===== config.mk =====
export PLATFORM = asap7
export DESIGN_NAME = integral_image_builder
export DESIGN_NICKNAME = d
export VERILOG_FILES = /design/src/rtl/face_det_pkg.sv /design/src/rtl/int_line_buffer.sv /design/src/rtl/integral_image_builder.sv
export SDC_FILE = /design/constraint.sdc
export NUM_CORES = 2
export LEC_CHECK = 0
export BUFFER_PORTS_ARGS = -buffer_cell BUFx2_ASAP7_75t_R
export CORE_UTILIZATION = 25
export CORNER = BC
export CTS_CLUSTER_DIAMETER = 10
export DETAILED_ROUTE_END_ITERATION = 8
export PLACE_DENSITY = 0.49
export SLEW_MARGIN = 20
export SYNTH_ARGS = -nofsm -noshare
export SYNTH_HDL_FRONTEND = slang
export SYNTH_SLANG_ARGS = --single-unit

===== constraint.sdc =====
# times in ps, capacitances in fF
create_clock -name clk -period 559 [get_ports clk]
set_clock_uncertainty 10 [all_clocks]
set_input_delay 27.95 -clock clk [delete_from_list [all_inputs] [get_ports clk]]
set_output_delay 27.95 -clock clk [all_outputs]
set_load 2 [all_outputs]

===== src/rtl/face_det_pkg.sv =====
// Shared constants for the face-detection datapath: default widths, image size and
// the integral-image builder state encoding.
package face_det_pkg;
    localparam int WIDTH_PIX       = 8;
    localparam int WIDTH_INTE      = 20;
    localparam int WIDTH_INTE_ADDR = 16;
    localparam int WIDTH_POSI      = 6;
    localparam int IMG_W           = 64;
    localparam int IMG_H           = 64;

    localparam logic [1:0] IDLE     = 2'd0;
    localparam logic [1:0] WAIT_SOF = 2'd1;
    localparam logic [1:0] CAPTURE  = 2'd2;
    localparam logic [1:0] DONE     = 2'd3;

    // Counter width for a coordinate ranging over 0..n-1 (at least one bit).
    function automatic int pos_width(input int n);
        return (n > 1) ? $clog2(n) : 1;
    endfunction
endpackage


===== src/rtl/int_line_buffer.sv =====
// One row of integral values (previous row's II), written synchronously and read
// combinationally by column index.
module int_line_buffer #(
    parameter int DEPTH = 64,
    parameter int WIDTH = 20,
    parameter int AW    = 6
) (
    input  logic             clk,
    input  logic             we,
    input  logic [AW-1:0]    waddr,
    input  logic [WIDTH-1:0] wdata,
    input  logic [AW-1:0]    raddr,
    output logic [WIDTH-1:0] rdata
);
    logic [WIDTH-1:0] mem [DEPTH];

    always_ff @(posedge clk) begin
        if (we) mem[waddr] <= wdata;
    end

    assign rdata = mem[raddr];
endmodule


===== src/rtl/integral_image_builder.sv =====
// Streams raster-order pixels into integral-image BRAM writes, one registered write per
// accepted pixel, under the write_next_frame / new_image_ready handshake.
module integral_image_builder
    import face_det_pkg::*;
#(
    parameter int IMG_W           = face_det_pkg::IMG_W,
    parameter int IMG_H           = face_det_pkg::IMG_H,
    parameter int WIDTH_PIX       = face_det_pkg::WIDTH_PIX,
    parameter int WIDTH_INTE      = face_det_pkg::WIDTH_INTE,
    parameter int WIDTH_INTE_ADDR = face_det_pkg::WIDTH_INTE_ADDR
) (
    input  logic                       clk,
    input  logic                       rst_n,
    input  logic                       write_next_frame,
    output logic                       new_image_ready,
    input  logic                       pix_sof,
    input  logic                       pix_valid,
    input  logic [WIDTH_PIX-1:0]       pix_data,
    output logic                       we_int,
    output logic [WIDTH_INTE_ADDR-1:0] waddr_int,
    output logic [WIDTH_INTE-1:0]      wdata_int,
    output logic                       busy
);
    localparam int XW = pos_width(IMG_W);
    localparam int YW = pos_width(IMG_H);
    localparam logic [XW-1:0] X_LAST = XW'(IMG_W - 1);
    localparam logic [YW-1:0] Y_LAST = YW'(IMG_H - 1);

    logic [1:0]            state_q, state_d;
    logic [XW-1:0]         x_q, x_d, cur_x;
    logic [YW-1:0]         y_q, y_d, cur_y;
    logic [WIDTH_INTE-1:0] row_sum_q, row_sum_d, row_sum_new, above, ii, lb_rdata;
    logic                  nir_q, nir_d;
    logic                  accept, restart, last_pix;

    // A pix_sof pixel always lands at (0,0); row 0 ignores whatever the line buffer holds.
    always_comb begin
        restart     = pix_valid & pix_sof & ((state_q == WAIT_SOF) | (state_q == CAPTURE));
        accept      = restart | (pix_valid & (state_q == CAPTURE));
        cur_x       = restart ? '0 : x_q;
        cur_y       = restart ? '0 : y_q;
        row_sum_new = ((cur_x == '0) ? '0 : row_sum_q) + WIDTH_INTE'(pix_data);
        above       = (cur_y == '0) ? '0 : lb_rdata;
        ii          = row_sum_new + above;
        last_pix    = accept & (cur_x == X_LAST) & (cur_y == Y_LAST);
    end

    always_comb begin
        state_d   = state_q;
        x_d       = x_q;
        y_d       = y_q;
        row_sum_d = row_sum_q;
        nir_d     = nir_q;
        case (state_q)
            IDLE: begin
                if (write_next_frame) begin
                    state_d = WAIT_SOF;
                    nir_d   = 1'b0;
                end
            end
            WAIT_SOF, CAPTURE: begin
                if (accept) begin
                    state_d = last_pix ? DONE : CAPTURE;
                    if (last_pix) begin
                        x_d       = '0;
                        y_d       = '0;
                        row_sum_d = '0;
                    end else if (cur_x == X_LAST) begin
                        x_d       = '0;
                        y_d       = cur_y + YW'(1);
                        row_sum_d = '0;
                    end else begin
                        x_d       = cur_x + XW'(1);
                        y_d       = cur_y;
                        row_sum_d = row_sum_new;
                    end
                end
            end
            DONE: begin
                state_d = IDLE;
                nir_d   = 1'b1;
            end
            default: state_d = IDLE;
        endcase
    end

    always_ff @(posedge clk or negedge rst_n) begin
        if (!rst_n) begin
            state_q   <= IDLE;
            x_q       <= '0;
            y_q       <= '0;
            row_sum_q <= '0;
            nir_q     <= 1'b0;
            we_int    <= 1'b0;
            waddr_int <= '0;
            wdata_int <= '0;
        end else begin
            state_q   <= state_d;
            x_q       <= x_d;
            y_q       <= y_d;
            row_sum_q <= row_sum_d;
            nir_q     <= nir_d;
            we_int    <= accept;
            if (accept) begin
                waddr_int <= WIDTH_INTE_ADDR'(cur_y) * WIDTH_INTE_ADDR'(IMG_W)
                             + WIDTH_INTE_ADDR'(cur_x);
                wdata_int <= ii;
            end
        end
    end

    int_line_buffer #(
        .DEPTH (IMG_W),
        .WIDTH (WIDTH_INTE),
        .AW    (XW)
    ) u_line_buffer (
        .clk   (clk),
        .we    (accept),
        .waddr (cur_x),
        .wdata (ii),
        .raddr (cur_x),
        .rdata (lb_rdata)
    );

    assign new_image_ready = nir_q;
    assign busy            = (state_q == WAIT_SOF) || (state_q == CAPTURE);
endmodule


# After elaboration in Yosys (flattened, before gate mapping)
# Memory sizes are Yosys's and may differ from the RTL's.
# Cells that the tools add are included.
# classes
addsub	5
eq_ne	7
n_mux	18
n_bitwise	7
n_reduce_logical	9
# ops
op	n
2-to-1 mux 20 bit	4
2-to-1 mux 6 bit	6
adder 20 bit	1
adder 20 x 8 -> 20 bit	1
adder 12 x 6 -> 13 bit	1
adder 6 x 1 -> 6 bit (second input constant)	2
== test 6 bit (second input constant)	2
zero test 6 bit	2
one-hot mux 2 bit (3 select lines)	1
AND reduction 2 bit	3
AND 1 bit	5
== test 2 bit (second input constant)	2
2-to-1 mux 1 bit	4
2-to-1 mux 2 bit	2
inequality test 2 bit (second input constant)	2
== test 2 x 1 -> 1 bit (second input constant)	1
zero test 2 bit	1
bitwise OR 1 bit	2
one-hot mux 1 bit (2 select lines)	1
nonzero test 2 bit	1
OR reduction 2 bit	1
logical OR 1 bit	1
# totals
register_bits	72
mem_bits_rw	1280
inputBits	13
out_inout_bits	39
word_cells	55
n_memories	1
# memory_table
name	depth	width	rd	rd_clocked_by_memory_dff	wr	line	text
u_line_buffer.mem	64	20	1	0	1	int_line_buffer.sv:15	logic [WIDTH-1:0] mem [DEPTH];

# Longest topological paths before layout
# depth
word_depth	10
depth_mapped	23
ltp_nobuf	18

# Hierarchy
# A second synthesis with hierarchy kept.
# unflattened
cells_unflattened	7317
area_unflattened_um2	931.225
# modules_own_cells
module	n_inst	cells_each	area_each_um2	seq_area_each_um2
int_line_buffer	1	6629	844.095	373.248
integral_image_builder	1	688	87.130	25.777

# Least setup slack after synthesis
# No wires, ideal clock.
# synth_timing
path_kind	reg2reg
from	reg state_q[1]
to	mem u_line_buffer.mem[51][15]
setup_time_ps	15.2
arrival_ps	555.0
required_time_ps	533.8
slack_ps	-21.2
stages_incl_launch_ff	23
n_path_buf	4
synth_period_minus_slack_ps	580.2
path_cell_list	DFFASRHQNx1 > XNOR2x2 > INVx3 > AOI22x1 > BUFx3 > BUFx2 > NAND2x1 > FAx1 > OR2x2 > OA211x2 > OAI21x1 > AO22x1 > AO211x2 > OR2x2 > XNOR2x2 > XNOR2x2 > NAND2x1 > AO211x2 > AO31x2 > AO21x1 > BUFx4f > BUFx2 > AO31x2
# synth_via
elab_chain_len	8
word_cells_on_any_way	17
classes_between	add/sub: 2; eq/ne: 2; mux: 6; bitwise: 4; reduce/logical: 2; memory: 1
# synth_lines
item	line	text
start, declared	integral_image_builder.sv:29	logic [1:0] state_q, state_d;
start signal, assigned	integral_image_builder.sv:98	state_q <= state_d;
== test 2 x 1 -> 1 bit or == test 2 bit (tied branches)	integral_image_builder.sv:38, integral_image_builder.sv:39	
bitwise OR 1 bit	integral_image_builder.sv:38	restart = pix_valid & pix_sof & ((state_q == WAIT_SOF) | (state_q == CAPTURE));
AND 1 bit	integral_image_builder.sv:38	
2-to-1 mux 6 bit	integral_image_builder.sv:40	cur_x = restart ? '0 : x_q;
zero test 6 bit	integral_image_builder.sv:42	row_sum_new = ((cur_x == '0) ? '0 : row_sum_q) + WIDTH_INTE'(pix_data);
2-to-1 mux 20 bit	integral_image_builder.sv:42	
adder 20 x 8 -> 20 bit	integral_image_builder.sv:42	
adder 20 bit	integral_image_builder.sv:44	ii = row_sum_new + above;
end, declared	int_line_buffer.sv:15	
# Several ways; a longest one is shown, not always the timed one.

# Worst setup path in the final report
# layout_timing
from	reg state_q[1]
to	mem u_line_buffer.mem[58][16]
# The elaborated chain is that of the path after synthesis.

==> reports/metrics.cfg <==
[status]
outcome=finished, violations left
violations=negative setup slack

[floorplanning]
die_y_um=67.0
initial_utilization_pct=25.1
die_w_um=67.0
dieArea_sq_mm=0.00449
ios=52
placementRows=240
core_sq_mm=0.00421

[synth]
ys_async_sr_fraction_pct=5.04
synthFlopType=DFFHQNx1
yosys_warnings=1
ys_seq_area_share_pct=37.8
synth_fa_ha_area_share_pct=0.163
synth-seq-cells=1348
syn_area_sq_mm=0.00106
synth_area_per_cell_sq_um=0.128
synthXorXnorAreaFrac_pct=0.915
synth_comb_area_leader=compound AO/OA/AOI/OAI gates
synth_cell_types=51
synth_compound_area_share_pct=29.7
synth-simple-area-share_pct=23.1
syn-instance-count=8265

[run]
drv_cap=0

[sta]
drv_slew=0
fin_crit_ps=577
setup_ws_ps=-18.1
max-slew-margin-rel_pct=32.1
holdWs_ps=28.8
clock.fmax_ghz=1.73
worstMarginPinSlew_ps=217
rsz0062_at_grt=true
hold_viol=0
setup-violations-final=382
min_period_over_period_pct=103

[cells_and_area]
final_common_cell=DFFHQNx1
finalInstanceArea_sq_mm=0.00114
drive_gt1_share_pct=32.9
antennaDiodeCount=0
area_growth_pct=7.48
final_cells=9019
final_cell_mix=DFFHQNx1, AO21x1, NAND2x1, NOR2x1, AND2x2
fillCellCount=17855
nNetsFinal=8244
regArea_sq_um=399
multi_input_area_sq_um=570

[setup_path]
crit_type=reg2reg
path_buf_inv=8
crit_top_cell=BUFx12f
cp-start-kind=register
crit_family=compound AO/OA/AOI/OAI gates
max_stage_delay_ps=46
cp.arrival_ps=645
crit_chain=XNOR2x2, BUFx6f, OA21x2, BUFx12f, BUFx12f, OA211x2, AO21x1, OA211x2, OR4x1, AO22x1, BUFx6f, MAJx2, AND5x2, BUFx3, NOR2x1, AOI211x1, OR4x2, BUFx12f, BUFx6f, BUFx12f, OA21x2
end_kind=register
path_max_fanout=24
cp_slowest_cell=DFFASRHQNx1
cp_data_required_time_ps=627

[routing]
vias=81500
first_pass_iters=8
routedWlPerCell_um=3.92
detail-route-antenna-nets=0
drc=0
vias_per_cell=9.04
drt_wl_total_mm=35.3
drt_first_iter_violations=1886

[placed_design]
dp.cells=8777
pre_cts_ws_ps=-2.90
io_buffers=47
place_congestion=0.589
dp_hpwl_mm=24.3
place_area_sq_mm=0.00108

[clocking]
root_buffer=BUFx16f
cts_max_path_buffers=3
clkSinkCount=1348
cts_made_buffers=84
cts_max_level=3
insertion_delay_ps=93
cts_tree=done
clk_pin_slew_worst_paths_ps=14

[hold_path]
hold_path.class=in2async

[global_routing]
grt_max_degree=71
grtUsageTotal_pct=8.97
grt_pass1_vias=67682
grt_pass1_wl_mm=48.2
grt_overflow=0

[power_and_ir_drop]
finalPower_mw=16.4
power_density_mw_per_mm2=14400
p_leak_nw=800
peakVddDrop_v=0.00529

[path summary, 6_finish.rpt]
kind / to / slack [ps] / startpoint / depth (start not counted)
setup reg to reg: u_line_buffer.mem[58][16] / -18 / state_q[1] / 21
setup / recovery: u_line_buffer.mem[58][16] / -18 / state_q[1] / 21
hold reg to reg: row_sum_q[2] / 30 / row_sum_q[2] / 1
max in group asynchronous: x_q[4] / 468 / rst_n / 8
min in group clk: row_sum_q[2] / 30 / row_sum_q[2] / 1
hold / removal: wdata_int[11] / 29 / rst_n / 8
[cells by family (layout without fill, tap and decap cells)]
group | after synthesis | count (layout)
fa+ha+maj | 12 | 12
buf+inv | 1344 | 1305
flops | 1348 | 1348
simple gates | 2716 | 2717
compound gates | 2783 | 2783
other cells | 2 | 72
xor+xnor | 60 | 60
[cell usage after synthesis (35+ instances only)]
| cell | instances | share of area (%) |
|---|---|---|
| AOI21x1 | 75 | 0.83 |
| XNOR2x2 | 39 | 0.59 |
| OR5x1 | 66 | 0.73 |
| OA31x2 | 77 | 1.6 |
| DFFHQNx1 | 1280 | 35 |
| INVx1 | 476 | 2.0 |
| AO221x1 | 121 | 1.7 |
| AO31x2 | 77 | 1.7 |
| OR4x1 | 155 | 1.5 |
| AO22x1 | 35 | 0.43 |
| AND4x1 | 70 | 0.68 |
| OA211x2 | 413 | 4.6 |
| OA21x2 | 553 | 5.3 |
| NAND2x1 | 758 | 6.3 |
| AND3x1 | 195 | 1.6 |
| OAI21x1 | 73 | 0.81 |
| OR3x1 | 271 | 2.2 |
| OR2x2 | 49 | 0.41 |
| NOR2x1 | 573 | 4.7 |
| BUFx2 | 760 | 5.2 |
| BUFx3 | 69 | 0.57 |
| DFFASRHQNx1 | 68 | 2.4 |
| AO21x1 | 1157 | 9.6 |
| AND2x2 | 562 | 4.7 |
[worst min-delay path: stages]
cell	delay (ps)
BUFx2	10
BUFx2	12
BUFx2	12
BUFx2	11
BUFx2	12
BUFx2	12
BUFx2	14
BUFx3	42
[layout make-up]
| cell class | count | share of cell area [%] |
|---|---|---|
| clock buffer | 116 | 3.75 |
| clock inverter | 38 | 0.747 |
| inverter | 477 | 1.85 |
| multi-input combinational | 5572 | 50.2 |
| sequential | 1348 | 35.1 |
| tap | 722 | 1.85 |
| tie | 72 | 0.277 |
| timing repair buffer | 673 | 6.21 |
| timing repair inverter | 1 | 0.00514 |
[registers in the layout (all words and copies together), names as in the netlist]
signal             cells
new_image_ready        1
y_q                    6
row_sum_q             20
state_q                2
waddr_int             12
x_q                    6
wdata_int             20
u_line_buffer.mem   1280
we_int                 1
[layer usage]
metal / up-vias / track usage (%) / wire [um]
M1: 28463 / - / -
M2: 46955 / 22.0 / 14300
M3: 5638 / 18.1 / 16800
M4: 442 / 2.25 / 3530
M5: 2 / 1.24 / 693
M6: 0 / 0 / 1
M7: - / 0 / 0
[power breakdown]
part / switching, mW / leakage [nW] / total [mW] / internal, mW
clock network: 1.56 / 48.0 / 3.91 / 2.35
registers: 0.313 / 184 / 4.73 / 4.42
logic: 4.51 / 568 / 7.76 / 3.26
total: 6.38 / 800 / 16.4 / 10.0
[stage by stage]
stage / utilization [%] / setup TNS [ps]
2_1_floorplan: - / 0
3_3_place_gp: 25.5 / -46.1
3_5_place_dp: 25.5 / -9.94
4_1_cts: 26.9 / 0
5_1_grt: 27.0 / -1805
6_report: 27.0 / -2338
[what timing repair did]
item / CTS / global route
resized for setup: 2 / 40
endpoints found under the setup margin: 17 / 416
hold endpoints to repair: 88 / 0
setup buffers: 1 / 32
pin swaps: 1 / 38
gates cloned: 1 / 4
hold buffers: 51 / 0
Power figures use the tool's default switching activity.
